[config.mk]
export PLATFORM = asap7
export DESIGN_NAME = cache_arbiter_flat
export DESIGN_NICKNAME = d
export VERILOG_FILES = /design/src/rtl/cache_arbiter_if.sv /design/src/rtl/cache_arbiter.sv /design/src/flat_wrapper.sv
export SDC_FILE = /design/constraint.sdc
export NUM_CORES = 1
export LEC_CHECK = 0
export BUFFER_PORTS_ARGS = -buffer_cell BUFx4_ASAP7_75t_R
export CORE_ASPECT_RATIO = 0.9
export CORE_MARGIN = 1
export CORE_UTILIZATION = 35
export CORNER = TC
export CTS_CLUSTER_SIZE = 40
export DETAILED_ROUTE_END_ITERATION = 7
export PLACE_DENSITY_LB_ADDON = 0.05
export REMOVE_ABC_BUFFERS = 1
export SLEW_MARGIN = 20
export SYNTH_ARGS = -nofsm -noshare
export SYNTH_HDL_FRONTEND = slang
export SYNTH_SLANG_ARGS = --single-unit
[constraint.sdc]
# times in ps, capacitances in fF
create_clock -name clk -period 337 [get_ports clk]
set_input_delay 16.85 -clock clk [delete_from_list [all_inputs] [get_ports clk]]
set_output_delay 16.85 -clock clk [all_outputs]
set_load 3 [all_outputs]
[src/rtl/cache_arbiter_if.sv]
// -----------------------------------------------------------------------------
// cache_arbiter_if
//   Bundles the I-cache, D-cache and physical-memory line ports seen by
//   cache_arbiter.
//
//   Modports:
//     slave  - the arbiter's view: client requests and memory completion are
//              inputs; fill lines, resp pulses and pmem strobes are outputs.
//     master - the environment's view (caches + memory), the mirror image.
//
//   Signals:
//     icache_read/address         I-cache fill request (level) and address
//     icache_rdata/resp           fill line and one-cycle completion pulse
//     dcache_read/write/address   D-cache fill / write-back request and address
//     dcache_wdata                write-back line
//     dcache_rdata/resp           fill line and one-cycle completion pulse
//     pmem_read/write/address     registered memory strobes and line address
//     pmem_wdata                  registered write-back line
//     pmem_rdata/resp             memory read line and completion pulse
// -----------------------------------------------------------------------------
interface cache_arbiter_if #(
  parameter int ADDR_WIDTH = 16,
  parameter int LINE_WIDTH = 128
);
  logic                  icache_read;
  logic [ADDR_WIDTH-1:0] icache_address;
  logic [LINE_WIDTH-1:0] icache_rdata;
  logic                  icache_resp;

  logic                  dcache_read;
  logic                  dcache_write;
  logic [ADDR_WIDTH-1:0] dcache_address;
  logic [LINE_WIDTH-1:0] dcache_wdata;
  logic [LINE_WIDTH-1:0] dcache_rdata;
  logic                  dcache_resp;

  logic                  pmem_read;
  logic                  pmem_write;
  logic [ADDR_WIDTH-1:0] pmem_address;
  logic [LINE_WIDTH-1:0] pmem_wdata;
  logic [LINE_WIDTH-1:0] pmem_rdata;
  logic                  pmem_resp;

  modport slave (
    input  icache_read, icache_address,
    output icache_rdata, icache_resp,
    input  dcache_read, dcache_write, dcache_address, dcache_wdata,
    output dcache_rdata, dcache_resp,
    output pmem_read, pmem_write, pmem_address, pmem_wdata,
    input  pmem_rdata, pmem_resp
  );

  modport master (
    output icache_read, icache_address,
    input  icache_rdata, icache_resp,
    output dcache_read, dcache_write, dcache_address, dcache_wdata,
    input  dcache_rdata, dcache_resp,
    input  pmem_read, pmem_write, pmem_address, pmem_wdata,
    output pmem_rdata, pmem_resp
  );
endinterface

[src/rtl/cache_arbiter.sv]
// -----------------------------------------------------------------------------
// cache_arbiter
//   Arbitrates the I-cache and D-cache line ports onto one physical-memory
//   port. One line transaction at a time: a fill for either cache, or a
//   write-back from the D-cache. The winning request is captured into
//   registers that drive memory directly, so the pmem outputs have no
//   combinational path from the client inputs. The fill line and a one-cycle
//   resp pulse go back only to the granted client.
//
//   Ports:
//     clk      rising-edge clock
//     reset_n  asynchronous active-low reset
//     bus      cache_arbiter_if.slave (client and memory line ports)
//
//   Build option:
//     CACHE_ARBITER_RR_EN  when defined, simultaneous requests alternate by a
//                          last-grant register (reset to D-cache); otherwise
//                          the D-cache always wins a tie.
// -----------------------------------------------------------------------------
module cache_arbiter #(
  parameter int ADDR_WIDTH  = 16,
  parameter int LINE_WIDTH  = 128,
  parameter int OFFSET_BITS = 4
) (
  input  logic            clk,
  input  logic            reset_n,
  cache_arbiter_if.slave  bus
);

  typedef enum logic [1:0] {
    IDLE  = 2'd0,
    I_ACC = 2'd1,
    D_ACC = 2'd2,
    RESP  = 2'd3
  } state_t;

  localparam logic [ADDR_WIDTH-1:0] LINE_MASK =
    {{(ADDR_WIDTH-OFFSET_BITS){1'b1}}, {OFFSET_BITS{1'b0}}};

  // Memory only ever sees line-aligned addresses.
  function automatic logic [ADDR_WIDTH-1:0] line_align(input logic [ADDR_WIDTH-1:0] a);
    return a & LINE_MASK;
  endfunction

  state_t state;
  logic   owner_d;     // 1: transaction belongs to the D-cache
`ifdef CACHE_ARBITER_RR_EN
  logic   last_d;      // 1: last grant went to the D-cache
`endif

  logic i_req;
  logic d_req;
  logic grant_d;

  // Winner selection for the IDLE edge. Only consulted in IDLE, so request
  // changes during an access never disturb the registered memory request.
  always_comb begin
    i_req = bus.icache_read;
    d_req = bus.dcache_read | bus.dcache_write;
`ifdef CACHE_ARBITER_RR_EN
    // On a tie the client that did not win last time goes first.
    grant_d = d_req && (!i_req || !last_d);
`else
    grant_d = d_req;
`endif
  end

  always_ff @(posedge clk or negedge reset_n) begin
    if (!reset_n) begin
      state            <= IDLE;
      owner_d          <= 1'b1;
`ifdef CACHE_ARBITER_RR_EN
      last_d           <= 1'b1;
`endif
      bus.pmem_read    <= 1'b0;
      bus.pmem_write   <= 1'b0;
      bus.pmem_address <= '0;
      bus.pmem_wdata   <= '0;
      bus.icache_rdata <= '0;
      bus.icache_resp  <= 1'b0;
      bus.dcache_rdata <= '0;
      bus.dcache_resp  <= 1'b0;
    end else begin
      case (state)
        IDLE: begin
          bus.icache_resp <= 1'b0;
          bus.dcache_resp <= 1'b0;
          if (grant_d) begin
            owner_d          <= 1'b1;
`ifdef CACHE_ARBITER_RR_EN
            last_d           <= 1'b1;
`endif
            bus.pmem_address <= line_align(bus.dcache_address);
            // Read and write together is a write-back; the fill follows
            // as a separate request once the victim is out.
            if (bus.dcache_write) begin
              bus.pmem_write <= 1'b1;
              bus.pmem_wdata <= bus.dcache_wdata;
            end else begin
              bus.pmem_read  <= 1'b1;
            end
            state <= D_ACC;
          end else if (i_req) begin
            owner_d          <= 1'b0;
`ifdef CACHE_ARBITER_RR_EN
            last_d           <= 1'b0;
`endif
            bus.pmem_address <= line_align(bus.icache_address);
            bus.pmem_read    <= 1'b1;
            state            <= I_ACC;
          end
        end

        I_ACC, D_ACC: begin
          if (bus.pmem_resp) begin
            if (bus.pmem_read) begin
              if (owner_d) bus.dcache_rdata <= bus.pmem_rdata;
              else         bus.icache_rdata <= bus.pmem_rdata;
            end
            if (owner_d) bus.dcache_resp <= 1'b1;
            else         bus.icache_resp <= 1'b1;
            bus.pmem_read  <= 1'b0;
            bus.pmem_write <= 1'b0;
            state          <= RESP;
          end
        end

        RESP: begin
          // The client drops its request during this cycle, so returning to
          // IDLE cannot re-grant the request just completed.
          bus.icache_resp <= 1'b0;
          bus.dcache_resp <= 1'b0;
          state           <= IDLE;
        end

        default: state <= IDLE;
      endcase
    end
  end

endmodule

[src/flat_wrapper.sv]
// flat-port wrapper written by rule: the top's interface ports become plain ports
module cache_arbiter_flat 
#(
  parameter int ADDR_WIDTH  = 16,
  parameter int LINE_WIDTH  = 128,
  parameter int OFFSET_BITS = 4
)
  (clk, reset_n, bus_icache_read, bus_icache_address, bus_icache_rdata, bus_icache_resp, bus_dcache_read, bus_dcache_write, bus_dcache_address, bus_dcache_wdata, bus_dcache_rdata, bus_dcache_resp, bus_pmem_read, bus_pmem_write, bus_pmem_address, bus_pmem_wdata, bus_pmem_rdata, bus_pmem_resp);
  cache_arbiter_if #(.ADDR_WIDTH(ADDR_WIDTH), .LINE_WIDTH(LINE_WIDTH)) bus_i ();
  input  logic clk;
  input  logic reset_n;
  input wire logic [$bits(bus_i.icache_read)-1:0] bus_icache_read;
  input wire logic [$bits(bus_i.icache_address)-1:0] bus_icache_address;
  output wire logic [$bits(bus_i.icache_rdata)-1:0] bus_icache_rdata;
  output wire logic [$bits(bus_i.icache_resp)-1:0] bus_icache_resp;
  input wire logic [$bits(bus_i.dcache_read)-1:0] bus_dcache_read;
  input wire logic [$bits(bus_i.dcache_write)-1:0] bus_dcache_write;
  input wire logic [$bits(bus_i.dcache_address)-1:0] bus_dcache_address;
  input wire logic [$bits(bus_i.dcache_wdata)-1:0] bus_dcache_wdata;
  output wire logic [$bits(bus_i.dcache_rdata)-1:0] bus_dcache_rdata;
  output wire logic [$bits(bus_i.dcache_resp)-1:0] bus_dcache_resp;
  output wire logic [$bits(bus_i.pmem_read)-1:0] bus_pmem_read;
  output wire logic [$bits(bus_i.pmem_write)-1:0] bus_pmem_write;
  output wire logic [$bits(bus_i.pmem_address)-1:0] bus_pmem_address;
  output wire logic [$bits(bus_i.pmem_wdata)-1:0] bus_pmem_wdata;
  input wire logic [$bits(bus_i.pmem_rdata)-1:0] bus_pmem_rdata;
  input wire logic [$bits(bus_i.pmem_resp)-1:0] bus_pmem_resp;
  assign bus_i.icache_read = bus_icache_read;
  assign bus_i.icache_address = bus_icache_address;
  assign bus_icache_rdata = bus_i.icache_rdata;
  assign bus_icache_resp = bus_i.icache_resp;
  assign bus_i.dcache_read = bus_dcache_read;
  assign bus_i.dcache_write = bus_dcache_write;
  assign bus_i.dcache_address = bus_dcache_address;
  assign bus_i.dcache_wdata = bus_dcache_wdata;
  assign bus_dcache_rdata = bus_i.dcache_rdata;
  assign bus_dcache_resp = bus_i.dcache_resp;
  assign bus_pmem_read = bus_i.pmem_read;
  assign bus_pmem_write = bus_i.pmem_write;
  assign bus_pmem_address = bus_i.pmem_address;
  assign bus_pmem_wdata = bus_i.pmem_wdata;
  assign bus_i.pmem_rdata = bus_pmem_rdata;
  assign bus_i.pmem_resp = bus_pmem_resp;
  cache_arbiter #(.ADDR_WIDTH(ADDR_WIDTH), .LINE_WIDTH(LINE_WIDTH), .OFFSET_BITS(OFFSET_BITS)) u_core (.clk(clk), .reset_n(reset_n), .bus(bus_i));
endmodule
[asap7_excerpts/config.mk]
# Some lines of asap7/config.mk
# A value set with ?= is a default, which the design's own settings replace.
export DONT_USE_CELLS          = *x1p*_ASAP7* *xp*_ASAP7*
export DONT_USE_CELLS          += SDF* ICG*
export PLACE_DENSITY ?= 0.60
export MIN_ROUTING_LAYER       ?= M2
export MIN_CLK_ROUTING_LAYER   ?= M4
export MAX_ROUTING_LAYER       ?= M7
[asap7_excerpts/tech.lef]
# Some lines of asap7/lef/asap7_tech_1x_201209.lef
LAYER M1
  TYPE ROUTING ;
  DIRECTION VERTICAL ;
  PITCH 0.036 ;
  WIDTH 0.018 ;
END M1
LAYER M2
  TYPE ROUTING ;
  DIRECTION HORIZONTAL ;
  WIDTH 0.018 ;
  PITCH 0.045 0.036 ;
END M2
LAYER M3
  TYPE ROUTING ;
  DIRECTION VERTICAL ;
  PITCH 0.036 ;
  WIDTH 0.018 ;
END M3
LAYER M4
  TYPE ROUTING ;
  DIRECTION HORIZONTAL ;
  PITCH 0.048 ;
  WIDTH 0.024 ;
END M4
LAYER M5
  TYPE ROUTING ;
  DIRECTION VERTICAL ;
  PITCH 0.048 ;
  WIDTH 0.024 ;
END M5
LAYER M6
  TYPE ROUTING ;
  DIRECTION HORIZONTAL ;
  PITCH 0.064 ;
  WIDTH 0.032 ;
END M6
LAYER M7
  TYPE ROUTING ;
  DIRECTION VERTICAL ;
  PITCH 0.064 ;
  WIDTH 0.032 ;
  TYPE ROUTING ;
  DIRECTION VERTICAL ;
END M7
# Some lines of asap7/lef/asap7sc7p5t_28_R_1x_220121a.lef
SITE asap7sc7p5t
  CLASS CORE ;
  SIZE 0.054 BY 0.270 ;
END asap7sc7p5t
[asap7_excerpts/setRC.tcl]
# Some lines of asap7/setRC.tcl
# kohm/um and fF/um, for estimates until the routed wires are extracted.
set_layer_rc -layer M2 -resistance 4.62311E-02 -capacitance 1.84542E-01
set_layer_rc -layer M3 -resistance 3.63251E-02 -capacitance 1.53955E-01
set_layer_rc -layer M4 -resistance 2.03083E-02 -capacitance 1.89434E-01
set_layer_rc -layer M5 -resistance 1.93005E-02 -capacitance 1.71593E-01
set_layer_rc -layer M6 -resistance 1.18619E-02 -capacitance 1.76146E-01
set_layer_rc -layer M7 -resistance 1.25311E-02 -capacitance 1.47030E-01
set_wire_rc -signal -resistance 3.23151E-02 -capacitance 1.73323E-01
set_wire_rc -clock -resistance 5.13971E-02 -capacitance 1.44549E-01
[asap7_excerpts/cells.lib]
/* Parts of the Liberty data used for synthesis and timing (excerpt, values as in the source). It
   holds, for a selection of cell families, the type with the most instances after synthesis of the
   first run. It also covers part of the worst setup path after layout of the first run. Some of
   that path's arcs have their delay table, in full. Of an arc's conditions, only those that set its
   delay on the path are kept. The other tables are samples, cut to their first index points. All
   files have the units and conditions of the first. Everything else is left out. */
/* asap7/lib/NLDM/asap7sc7p5t_AO_RVT_TT_nldm_211120.lib.gz */
library (asap7sc7p5t_AO_RVT_TT_nldm_211120) {
  delay_model : table_lookup;
  capacitive_load_unit (1,ff);
  leakage_power_unit : "1pW";
  time_unit : "1ps";
  voltage_unit : "1V";
  input_threshold_pct_fall : 50;
  input_threshold_pct_rise : 50;
  nom_temperature : 25;
  nom_voltage : 0.7;
  output_threshold_pct_fall : 50;
  output_threshold_pct_rise : 50;
  slew_lower_threshold_pct_fall : 10;
  slew_lower_threshold_pct_rise : 10;
  slew_upper_threshold_pct_fall : 90;
  slew_upper_threshold_pct_rise : 90;
  operating_conditions (PVT_0P7V_25C) {
    process : 1;
    temperature : 25;
    voltage : 0.7;
  }
  power_lut_template (power_template_7x7_x1) {
    variable_1 : input_transition_time;
    variable_2 : total_output_net_capacitance;
  }
  cell (AO21x1_ASAP7_75t_R) {
    area : 0.08748;
    leakage_power () {
      value : 121.333;
    }
    pin (Y) {
      direction : output;
      function : "(A1 * A2) + (B)";
      internal_power () {
        related_pin : "B";
        when : "(!A1 * !A2)";
        rise_power (power_template_7x7_x1) {
          index_1 ("5, 10");
          index_2 ("0.72, 1.44, 2.88");
          values ( \
            "0.101072, 0.105126, 0.108445", \
            "0.096912, 0.100737, 0.104178" \
          );
        }
      }
    }
    pin (A1) {
      direction : input;
      capacitance : 0.556025;
    }
    pin (A2) {
      direction : input;
      capacitance : 0.57002;
    }
    pin (B) {
      direction : input;
      capacitance : 0.570737;
    }
  }
}
/* asap7/lib/NLDM/asap7sc7p5t_INVBUF_RVT_TT_nldm_220122.lib.gz */
library (asap7sc7p5t_INVBUF_RVT_TT_nldm_211120) {
  cell (BUFx2_ASAP7_75t_R) {
    area : 0.0729;
    leakage_power () {
      value : 136.426;
    }
    pin (Y) {
      direction : output;
      function : "A";
    }
    pin (A) {
      direction : input;
      capacitance : 0.534279;
    }
  }
  cell (INVx1_ASAP7_75t_R) {
    area : 0.04374;
    leakage_power () {
      value : 51.1588;
    }
    pin (Y) {
      direction : output;
      function : "!A";
    }
    pin (A) {
      direction : input;
      capacitance : 0.619928;
    }
  }
}
/* asap7/lib/NLDM/asap7sc7p5t_SEQ_RVT_TT_nldm_220123.lib */
library (asap7sc7p5t_SEQ_RVT_TT_nldm_220123) {
  lu_table_template (delay_template_7x7) {
    variable_1 : input_net_transition;
    variable_2 : total_output_net_capacitance;
  }
  power_lut_template (passive_power_template_7x1) {
    variable_1 : input_transition_time;
  }
  cell (DFFASRHQNx1_ASAP7_75t_R) {
    area : 0.37908;
    leakage_power () {
      value : 288.555;
    }
    pin (QN) {
      direction : output;
      function : "IQN";
      timing () {
        related_pin : "CLK";
        timing_sense : non_unate;
        timing_type : rising_edge;
        cell_fall (delay_template_7x7) {
          index_1 ("5, 10, 20, 40, 80, 160, 320");
          index_2 ("0.72, 1.44, 2.88, 5.76, 11.52, 23.04, 46.08");
          values ( \
            "52.3163, 58.133, 67.2161, 80.6453, 102.26, 141.037, 216.121", \
            "54.0278, 59.8579, 68.9454, 82.3745, 103.994, 142.767, 217.848", \
            "57.3852, 63.2169, 72.3062, 85.7377, 107.359, 146.133, 221.215", \
            "63.0432, 68.8819, 77.9739, 91.4094, 113.046, 151.79, 226.828", \
            "71.2421, 77.1001, 86.1947, 99.6339, 121.274, 160.028, 235.072", \
            "82.509, 88.3227, 97.4044, 110.844, 132.466, 171.227, 246.26", \
            "97.6352, 103.419, 112.47, 125.896, 147.549, 186.348, 261.403" \
          );
        }
      }
    }
    pin (CLK) {
      direction : input;
      capacitance : 0.462899;
      internal_power () {
        when : "(!D * !RESETN * !SETN * !QN)";
        rise_power (passive_power_template_7x1) {
          index_1 ("5, 10");
          values ( \
            "0.267014, 0.264108" \
          );
        }
      }
    }
    pin (D) {
      direction : input;
      capacitance : 0.561679;
    }
    pin (RESETN) {
      direction : input;
      capacitance : 0.73979;
    }
    pin (SETN) {
      direction : input;
      capacitance : 1.07945;
    }
    ff (IQN,IQNN) {
      clear : "!SETN";
      clocked_on : "CLK";
      next_state : "!D";
      preset : "!RESETN";
    }
  }
}
/* asap7/lib/NLDM/asap7sc7p5t_SIMPLE_RVT_TT_nldm_211120.lib.gz */
library (asap7sc7p5t_SIMPLE_RVT_TT_nldm_211120) {
  lu_table_template (delay_template_7x7_x1) {
    variable_1 : input_net_transition;
    variable_2 : total_output_net_capacitance;
  }
  cell (XNOR2x1_ASAP7_75t_R) {
    area : 0.17496;
    pin (Y) {
      direction : output;
      function : "(A * B) + (!A * !B)";
      timing () {
        related_pin : "B";
        timing_sense : positive_unate;
        timing_type : combinational;
        when : "A";
        cell_fall (delay_template_7x7_x1) {
          index_1 ("5, 10, 20, 40, 80, 160, 320");
          index_2 ("0.72, 1.44, 2.88, 5.76, 11.52, 23.04, 46.08");
          values ( \
            "17.3507, 19.8004, 24.2503, 32.6754, 49.1452, 81.8777, 147.213", \
            "19.1761, 21.5968, 26.0556, 34.4887, 50.9703, 83.7253, 149.04", \
            "22.696, 25.1206, 29.5674, 38.0097, 54.4997, 87.2699, 152.594", \
            "28.4958, 30.9651, 35.5032, 43.9435, 60.4816, 93.2513, 158.608", \
            "36.5114, 39.0664, 43.6352, 52.0927, 68.6626, 101.473, 166.807", \
            "47.3347, 50.1134, 54.8961, 63.4127, 79.9219, 112.735, 178.112", \
            "62.1633, 65.3265, 70.4781, 79.2042, 95.6688, 128.389, 193.74" \
          );
        }
      }
    }
    pin (A) {
      direction : input;
      capacitance : 1.51956;
    }
    pin (B) {
      direction : input;
      capacitance : 1.51635;
    }
  }
}
Use of the excerpt's cells after synthesis of the first run

Instances and area:

| library cell                  | count | area (um^2) |
|---|---|---|
| INVx1                         | 406   | 17.758 |
| DFFASRHQNx1                   | 403   | 152.769 |
| AO21x1                        | 322   | 28.169 |
| BUFx2                         | 136   | 9.914 |
| XNOR2x1                       | 1     | 0.175 |
| types not in the excerpt (17) | 549   | 55.375 |
| all cells                     | 1817  | 264.160 |

Worst setup path after layout of the first run, arc by arc

Extracted parasitics: loads include the wires, and delays are computed at the effective capacitance, not at the whole load.

Path type: register -> register
Clock arrival at the launching flip-flop: 95.2 ps

Arc by arc:

| library cell | timing arc | transitions  | input wire delay (ps) | input transition (ps) | fanout | load capacitance (fF) | arc delay (ps) | output arrival (ps) |
|---|---|---|---|---|---|---|---|---|
| DFFASRHQNx1  | CLK -> QN  | rise -> fall | 0.0                   | 16.0                  | 6      | 5.40                  | 82.4           | 177.6 |
| XNOR2x1      | B -> Y     | fall -> fall | 0.3                   | 56.3                  | 2      | 1.40                  | 34.1           | 212.1 |
| OR4x1        | D -> Y     | fall -> fall | 0.1                   | 21.8                  | 2      | 2.61                  | 49.2           | 261.4 |
| BUFx6f       | A -> Y     | fall -> fall | 0.2                   | 28.3                  | 74     | 64.90                 | 34.2           | 295.8 |
| AO21x2       | A2 -> Y    | fall -> fall | 57.7                  | 189.3                 | 1      | 0.63                  | 55.4           | 408.8 |

Arrival: 408.9 ps
Data required time: 421.4 ps
Setup slack: 12.5 ps

==> metrics, run 1 <==
DR pass1 iterations=5; RSZ-0062 raised after global routing=false; final hold vios=0; number of remaining DRC errors=0; vias per cell=6.375; slowest stage delay, CP=82 ps; DR vias=26000; port bufs=685; Yosys warnings=1; CP max-delay cell=DFFASRHQNx1; Die Y-Extent=around 28 um; Slew @ Worst Pin=220.4 ps; CTS tree=built; Initial Utilization=a little over a third; crit path cell chain=XNOR2x1, OR4x1, BUFx6f, AO21x2; Top FF cell, synth=DFFASRHQNx1; Reg power frac=31.0%; # nets final=about 4100; Mean Syn Cell Area=0.1454 um^2; Synth top cells by count=INVx1, DFFASRHQNx1, AO21x1, BUFx2, NOR2x1; CTS H-tree lvls=1; post-route cell area=435.9 um^2; largest cells by area after synthesis=DFFASRHQNx1, AO21x1, INVx1; Async S/R FF share, synth=100.0%; Syn-to-layout area delta=65.02%; PwrDens=18870 nW/um^2; Data arrival, critical path=409 ps; DP HPWL=5902 um; Final Skew=just over 9 ps; dpl cells=between 3000 and 4000; Yosys top cell area share=57.83%; Yosys reg bits=403; All-Layer GR Usage=about an eighth; # rows=96; overflow left after global routing=0; Final ANT Viol Nets=0; final worst slack=12.54 ps; max_slew headroom=31.12%; I/O Pins=698; Worst Hold Class=input port to flop; TritonCTS buffer count=24; combinational cell fraction of total power=55.7%; die width=30.96 um; area taken by multi-input logic gates=80.89 um^2; P_int=5.085 mW; Synth area leader=DFFASRHQNx1; post-synthesis instance area=264.2 um^2; routability cong.=0.5705; Slew Limit Fails=0; Worst EP required=421 ps; Peak VDD IR=between 8000 and 9000 uV; Clk network pwr share=13.3%; Mapped Cells=1817; CP max FO=74; first-pass GRT wire length=roughly 13000 um; Max clock buf depth=3; Tcrit/Tclk final=96.28%; Crit. End Element=flop; Max-Cap Viols=0; Psw=3.140 mW; minimum clock period after layout=324.5 ps; WS Path Type=flop to flop; Setup crit start kind=flop; post-route insts no fill=4078; post-place setup slack=52.29 ps; Clk pin slew, worst setup/hold paths=17 ps; drt total wl=9124 um; setup_tns=0 ps; clock latency on the worst-skew pair=96 ps; Die Area=868.7 um^2; diode count=0; fillers=a little over 4000; sequential area share after synthesis=between 50% and 60%; vias in the first global route=22220; outcome=finished clean; CTS sink count=403; Sw Share=38.17%; leakage=335.9 nW; top-count cell post-synth=INVx1; share of post-route cells with drive strength above 1=49.28%; maximum clock frequency=3082 MHz; Register Area=between 150 and 200 um^2; largest net degree at the start of global routing=~110; Synth cell types=22; Core ar.=748.8 um^2; starting DRC count in detailed routing=533; root buf cell=BUFx8; Finish-stage setup viols=0; Post-Route Utilization=58.21%; placed cell area=around 350 um^2; routed length per instance=2.237 um
layout make-up:
| cell class | instances | area share [%] |
|---|---|---|
| flip-flops and latches | 403 | 35.04 |
| clock inverters | 6 | 0.1037 |
| clock buffers | 37 | 2.147 |
| multi-input cells | 840 | 18.56 |
| repair buffers | 1738 | 34.37 |
| well taps | 241 | 1.612 |
| tie cells | 407 | 4.084 |
| inverters | 406 | 4.084 |
worst paths after layout:
| kind | start | to | slack, ps | cells after the start |
|---|---|---|---|---|
| worst min-delay path | bus_pmem_rdata[82] | u_core.bus.icache_rdata[82]$_DFFE_PN0P_ | 4 | 5 |
| worst max-delay path | u_core.state[0]$_DFFE_PN0P_ | u_core.bus.icache_rdata[50]$_DFFE_PN0P_ | 13 | 4 |
| max in group asynchronous | reset_n | u_core.bus.dcache_rdata[42]$_DFFE_PN0P_ | 190 | 7 |
| worst min register to register | u_core.bus.dcache_rdata[66]$_DFFE_PN0P_ | u_core.bus.dcache_rdata[66]$_DFFE_PN0P_ | 70 | 2 |
| min in group asynchronous | reset_n | u_core.bus.pmem_wdata[15]$_DFFE_PN0P_ | 13 | 6 |
| worst max register to register | u_core.state[0]$_DFFE_PN0P_ | u_core.bus.icache_rdata[50]$_DFFE_PN0P_ | 13 | 4 |
per-stage QoR:
stage	power, mW	hold WS (ps)
4_1_cts	8.143	-43.75
5_1_grt	8.492	-0.4027
6_report	8.226	4.401
2_1_floorplan	4.912	-9.818
3_3_place_gp	6.634	21.62
3_5_place_dp	6.643	22.36
repair_timing:
item	4_1_cts	5_1_grt
hold buffers	615	395
endpoints found under the setup margin	0	1
endpoints found under the hold margin	523	305
setup buffers	0	0
power groups by stage:
| stage | sequential [mW] | combinational, mW | clock (mW) |
|---|---|---|---|
| 5_1_grt | 2.58 | 4.76 | 1.15 |
| 6_report | 2.55 | 4.58 | 1.10 |
| 4_1_cts | 2.55 | 4.48 | 1.11 |
| 3_5_place_dp | 2.58 | 4.06 | 0 |
| 3_3_place_gp | 2.57 | 4.06 | 0 |
| 2_1_floorplan | 2.60 | 2.31 | 0 |
sequential cells by signal, indices dropped and copies added, names as in the netlist:
name	cells
u_core.bus.dcache_rdata	128
u_core.bus.dcache_resp	1
u_core.bus.icache_rdata	128
u_core.bus.icache_resp	1
u_core.bus.pmem_address	12
u_core.bus.pmem_read	1
u_core.bus.pmem_wdata	128
u_core.bus.pmem_write	1
u_core.owner_d	1
u_core.state	2
cells by family after synthesis:
kind of cell | synth area share (%)
AOI/OAI and AO/OA | 14.85
buffers and inverters | 11.51
xor gates and xnor gates | 0.1269
and+or+nand+nor | 15.64
other | 0.03312
DFF | 57.83
cell usage in the layout (no fill, tap or decap), types with 13 or more instances in the layout:
cell         count
BUFx4          683
NOR2x1         130
INVx1          405
OR3x1           13
BUFx2         1013
OA21x2          25
AND4x1         128
AND5x1         128
BUFx6f          19
DFFASRHQNx1    403
BUFx16f         22
AO21x2          80
BUFx3           18
AO21x1         322
TIEHIx1        403
layer usage:
| metal | vias to the layer above | wire [um] | track usage, % |
|---|---|---|---|
| M3 | 1979 | 4217 | 22.37 |
| M5 | 4 | 423 | 3.367 |
| M6 | 0 | 0 | 0 |
| M4 | 403 | 1239 | 6.144 |
| M7 | - | 0 | 0 |
| M2 | 14030 | 3242 | 26.28 |
| M1 | 9580 | - | - |
worst max-delay path, delay by kind of cell, from the launching register on:
family | cells | cell delay (ps)
buffers and inverters | 1 | 34
AO/OA/AOI/OAI | 1 | 55
AND/OR/NAND/NOR | 1 | 49
flip-flops | 1 | 82
XOR/XNOR | 1 | 34
(Power assumes the default switching activity.)
==> run 2, diff against run 1 <==
--- a/config.mk
+++ b/config.mk
@@ -8,7 +8,7 @@
 export BUFFER_PORTS_ARGS = -buffer_cell BUFx4_ASAP7_75t_R
 export CORE_ASPECT_RATIO = 0.9
 export CORE_MARGIN = 1
-export CORE_UTILIZATION = 35
+export CORE_UTILIZATION = 48
 export CORNER = TC
 export CTS_CLUSTER_SIZE = 40
 export DETAILED_ROUTE_END_ITERATION = 7
==> constraint.sdc (replaced) <==
# times in ps, capacitances in fF
create_clock -name clk -period 337 [get_ports clk]
set_input_delay 50.55 -clock clk [delete_from_list [all_inputs] [get_ports clk]]
set_output_delay 50.55 -clock clk [all_outputs]
set_load 3 [all_outputs]
==> run 2 against run 1 <==
  * Routed wire length is 6.5% lower
  * Clock-buffer cell count is 7 lower
  * Design area fell by 11%
  * Non-clock buffer count decreased by 625
  * Total power decreased by 5.8%
  * Via count fell by 8.9%
  * Fmax increased by 3.0%
  * Register-to-register slack gained 9 ps
==> metrics, run 2 (same netlist as run 1, synthesis figures left out) <==
Max-Cap Viols=0; number of remaining DRC errors=0; max_slew headroom=48.56%; R2R Setup Slk=around 22 ps; Worst Hold Class=input port to flop; TritonCTS buffer count=23; Peak VDD IR=9911 uV; M2 Wirelength=2523 um; Reg power frac=33.0%; die width=26.73 um; CP max-delay cell=DFFASRHQNx1; Clk pin slew, worst setup/hold paths=18 ps; PwrDens=20020 nW/um^2; Tcrit/Tclk final=93.50%; registers with the most flip-flops=u_core.bus.dcache_rdata: 128 flops, u_core.bus.icache_rdata: 128 flops, u_core.bus.pmem_wdata: 128 flops; Syn-to-layout area delta=46.43%; routability cong.=0.5957; slowest stage delay, CP=slightly above 80 ps; final hold vios=0; DR vias=about 24000; Psw=3.051 mW; minimum clock period after layout=315.1 ps; vias per cell=~7.0; Slew Limit Fails=0; Die Y-Extent=between 20 and 25 um; WS Path Type=flop to flop; P_int=4.694 mW; Finish-stage setup viols=0; fillers=2675; hold slack=4.171 ps; CTS tree=built; area taken by multi-input logic gates=80.89 um^2; Clk network pwr share=13.0%; port bufs=685; share of post-route cells with drive strength above 1=between 30 and 40%; DR WL M3=4029 um; Max clock buf depth=3; crit path cell chain=XOR2x2, BUFx6f, AND5x1, AO21x2; CTS sink count=403; routed length per instance=2.528 um; post-route cell area=386.8 um^2; Worst EP required=407 ps; largest net degree at the start of global routing=117; Register Area=152.8 um^2; I/O Pins=698; # nets final=3488; Final ANT Viol Nets=0; # rows=82; Data arrival, critical path=385 ps; drt total wl=8529 um; Top Layer Used=M6; CTS H-tree lvls=1; Core ar.=between 500 and 600 um^2; RSZ-0062 raised after global routing=false; Setup crit start kind=flop; placed cell area=348.8 um^2; Crit. End Element=flop; All-Layer GR Usage=14.82%; vias in the first global route=between 20000 and 25000; maximum clock frequency=3174 MHz; most frequent cells in the layout=BUFx4, INVx1, DFFASRHQNx1, TIEHIx1, BUFx2; Slew @ Worst Pin=between 150 and 200 ps; Die Area=648.3 um^2; commonest non-fill, non-tap cell in the layout=BUFx4; root buf cell=BUFx8; CP max FO=67; clock latency on the worst-skew pair=just over 90 ps; diode count=0; M4 wirelength from detailed routing=around 1500 um; first-pass GRT wire length=12230 um; leakage=282.9 nW; Initial Utilization=48.35%; total power=7.745 mW; DR pass1 iterations=4; DP HPWL=5664 um; Sw Share=39.40%; outcome=finished clean; starting DRC count in detailed routing=599; overflow left after global routing=0; combinational cell fraction of total power=53.9%; Final Skew=8.938 ps
## run 2: repair_timing
| item | in CTS | in global routing |
|---|---|---|
| hold endpoints to repair | 326 | 36 |
| pin swaps | 0 | 0 |
| setup buffers | 0 | 2 |
| gates cloned | 0 | 1 |
| hold buffers | 349 | 36 |
| endpoints found under the setup margin | 1 | 1 |
## run 2: routing by layer
metal	track usage (%)	vias up
M4	7.385	451
M6	0	0
M5	4.650	8
M3	29.05	2327
M7	0	-
M2	32.44	12580
M1	-	8327
## run 2: critical path: cells and delay by family (launching register included)
family                    cells  cell delay [ps]
DFF                           1               83
xor gates and xnor gates      1               58
and+or+nand+nor               1               54
buffers and inverters         1               32
AOI/OAI and AO/OA             1               19
## run 2: stage by stage
step / cells / TNS (ps) / worst slack, ps / utilization [%]
finish: 3374 / 0 / 21.91 / 70.80
global route: 3374 / 0 / 16.89 / 70.80
CTS: 3334 / 0 / 3.348 / 70.14
detailed placement: 2944 / 0 / 39.42 / 63.84
global placement: 2944 / 0 / 44.89 / 63.84
floorplan: 2056 / -217258 / -742.4 / -
## run 2: path summary, 6_finish.rpt
check,startpoint,endpoint,cells after the start
min reg2reg,u_core.bus.dcache_rdata[89]$_DFFE_PN0P_,u_core.bus.dcache_rdata[89]$_DFFE_PN0P_,2
max in group asynchronous,reset_n,u_core.bus.icache_rdata[126]$_DFFE_PN0P_,5
min,bus_dcache_wdata[66],u_core.bus.pmem_wdata[66]$_DFFE_PN0P_,3
max,u_core.state[0]$_DFFE_PN0P_,u_core.bus.icache_rdata[46]$_DFFE_PN0P_,4
min in group asynchronous,reset_n,u_core.owner_d$_DFFE_PN1P_,4
max reg2reg,u_core.state[0]$_DFFE_PN0P_,u_core.bus.icache_rdata[46]$_DFFE_PN0P_,4
## run 2: area by class of cell
cell class              count  area share, %
flip-flops and latches    403          39.49
repair buffers           1113          26.89
inverters                 406          4.598
clock inverters            11         0.2488
tie cells                 407          4.602
clock buffers              30          2.020
well taps                 164          1.236
multi-input cells         840          20.91
## run 2: power groups by stage
stage	logic (mW)	clock network, mW	registers, mW
5_1_grt	4.32	1.05	2.59
6_report	4.18	1.01	2.56
3_5_place_dp	4.02	0	2.58
2_1_floorplan	2.31	0	2.60
3_3_place_gp	4.00	0	2.57
4_1_cts	4.11	1.01	2.55
==> run 3, diff against run 2 <==
--- a/config.mk
+++ b/config.mk
@@ -5,7 +5,7 @@
 export SDC_FILE = /design/constraint.sdc
 export NUM_CORES = 1
 export LEC_CHECK = 0
-export BUFFER_PORTS_ARGS = -buffer_cell BUFx4_ASAP7_75t_R
+export BUFFER_PORTS_ARGS = -buffer_cell BUFx2_ASAP7_75t_R
 export CORE_ASPECT_RATIO = 0.9
 export CORE_MARGIN = 1
 export CORE_UTILIZATION = 48
==> run 3 against run 2 <==
  * Global-route usage is 0.24 points lower
  * Cell count rose by 1.0%
  * Clock skew about the same
  * Flip-flop and latch count unchanged
  * Worst hold slack got worse by 1.2 ps
  * Die area stayed put
  * Critical path depth increased by 1
  * Utilization down 3.1 points
  * Largest power group unchanged
==> metrics, run 3 (same netlist as run 1, synthesis figures left out) <==
DP HPWL=5572 um; slowest stage delay, CP=85 ps; number of remaining DRC errors=0; largest net degree at the start of global routing=93; Max-Cap Viols=0; post-route insts no fill=3409; placed cell area=328.9 um^2; Reg2Reg Launch Point=u_core.state[0]$_DFFE_PN0P_; vias per cell=between 6 and 7; M2 Wirelength=2472 um; # rows=82; most frequent cells in the layout=BUFx2, INVx1, DFFASRHQNx1, TIEHIx1, AO21x1; Data arrival, critical path=417 ps; drt total wl=just over 8000 um; crit path cell chain=XNOR2x1, OR4x1, BUFx10, BUFx24, AO21x2; All-Layer GR Usage=14.59%; HP Start=bus_pmem_rdata[63]; diode count=0; Final Skew=8.915 ps; Hold Path End=u_core.bus.dcache_rdata[63]$_DFFE_PN0P_; Die Area=648.3 um^2; M4 wirelength from detailed routing=1441 um; CTS tree=built; R2R Setup Slk=5 ps; Tcrit/Tclk final=98.47%; port bufs=685; post-route cell area=about 370 um^2; Max clock buf depth=3; CP max FO=70; minimum clock period after layout=331.8 ps; DR pass1 iterations=4; routed length per instance=2.400 um; Slew @ Worst Pin=211.5 ps; Finish-stage setup viols=0; TritonCTS buffer count=23; I/O Pins=698; hold slack=2.926 ps; Crit. End Element=flop; CP max-delay cell=DFFASRHQNx1; outcome=finished clean; # nets final=between 3000 and 4000; die width=26.73 um; first-pass GRT wire length=12090 um; WS Path Type=flop to flop; Final ANT Viol Nets=0; commonest non-fill, non-tap cell in the layout=BUFx2; CTS sink count=403; leakage=approximately 250 nW; fillers=2909; post-place setup slack=50.81 ps; vias in the first global route=21380; Worst Hold Class=input port to flop; clock latency on the worst-skew pair=slightly above 90 ps; PwrDens=around 20000 nW/um^2; Slew Limit Fails=0; share of post-route cells with drive strength above 1=40.03%; Worst EP required=422 ps; root buf cell=BUFx8; dpl cells=2944; max_slew headroom=33.89%; Die Y-Extent=24.26 um; Clk pin slew, worst setup/hold paths=between 20 and 25 ps; Core ar.=546.4 um^2; routability cong.=0.5969; CTS H-tree lvls=1; maximum clock frequency=3014 MHz; Reg2Reg Depth=5; starting DRC count in detailed routing=between 700 and 800; Reg2Reg Capture Point=u_core.bus.icache_rdata[112]$_DFFE_PN0P_; DR WL M3=3815 um; Hold Path Stages=4; final worst slack=approximately 5.2 ps; Syn-to-layout area delta=40.13%; Initial Utilization=between 40% and 50%; registers with the most flip-flops=u_core.bus.dcache_rdata: 128 flops, u_core.bus.icache_rdata: 128 flops, u_core.bus.pmem_wdata: 128 flops; final hold vios=0; Setup crit start kind=flop; DR vias=between 20000 and 25000; RSZ-0062 raised after global routing=false; overflow left after global routing=0; Peak VDD IR=13210 uV
## run 3: cell count changes in the layout (fill, tap and decap cells not counted), sizes merged
cell / change
BUF: +36
INV: -1
## run 3: metrics by stage
step	setup TNS [ps]	total power, mW	utilization [%]
final	0	7.291	67.75
after global routing	0	7.511	67.75
after CTS	0	7.251	67.34
after detailed placement	0	6.157	60.20
after global placement	0	6.135	60.20
after floorplan	-217258	4.912	-
## run 3: final cells by class
cell class                      instances  area [um^2]  share of cell area, %
Multi-Input combinational cell        840        80.89                  21.85
Clock inverter                         10       0.8748                 0.2363
Sequential cell                       403        152.8                  41.27
Clock buffer                           31        8.092                  2.186
Tap cell                              164        4.782                  1.292
Timing Repair Buffer                 1148        87.16                  23.55
Tie cell                              407        17.80                  4.809
Inverter                              406        17.79                  4.805
## run 3: worst max-delay path by stage
stage,startpoint,end,cells after the start
final,u_core.state[0]$_DFFE_PN0P_,u_core.bus.icache_rdata[112]$_DFFE_PN0P_,5
after global placement,u_core.state[0]$_DFFE_PN0P_,u_core.bus.icache_rdata[62]$_DFFE_PN0P_,4
after detailed placement,u_core.state[0]$_DFFE_PN0P_,u_core.bus.icache_rdata[3]$_DFFE_PN0P_,4
after CTS,u_core.bus.pmem_read$_DFFE_PN0P_,bus_pmem_read,3
after global routing,u_core.state[0]$_DFFE_PN0P_,u_core.bus.icache_rdata[54]$_DFFE_PN0P_,5
after floorplan,u_core.state[0]$_DFFE_PN0P_,u_core.bus.pmem_wdata[0]$_DFFE_PN0P_,3
## run 3: timing repair
| action | CTS | global route |
|---|---|---|
| gates resized for setup | 2 | 6 |
| gates cloned | 0 | 1 |
| endpoints found under the hold margin | 444 | 7 |
| hold buffers | 411 | 7 |
| setup buffers | 0 | 2 |
| endpoints found under the setup margin | 1 | 1 |
## run 3: report_power, final
| part | internal [mW] | switching (mW) | total (mW) |
|---|---|---|---|
| clock network | 0.514 | 0.506 | 1.02 |
| logic | 1.51 | 2.21 | 3.72 |
| registers | 2.26 | 0.294 | 2.55 |
## run 3: worst max-delay path: cells and delay by family, from the launching register on
family,cells,cell delay (ps)
buffers and inverters,2,66
flip-flops,1,85
AND/OR/NAND/NOR,1,47
XOR/XNOR,1,34
AO/OA/AOI/OAI,1,47
## run 3: routing by layer
layer	vias up	track usage [%]	part of all wire [%]
M2	12680	32.38	30
M6	2	0	0.086
M1	8398	-	-
M7	-	0.09514	0.073
M4	440	7.319	18
M3	2325	28.61	47
M5	6	3.961	5.4
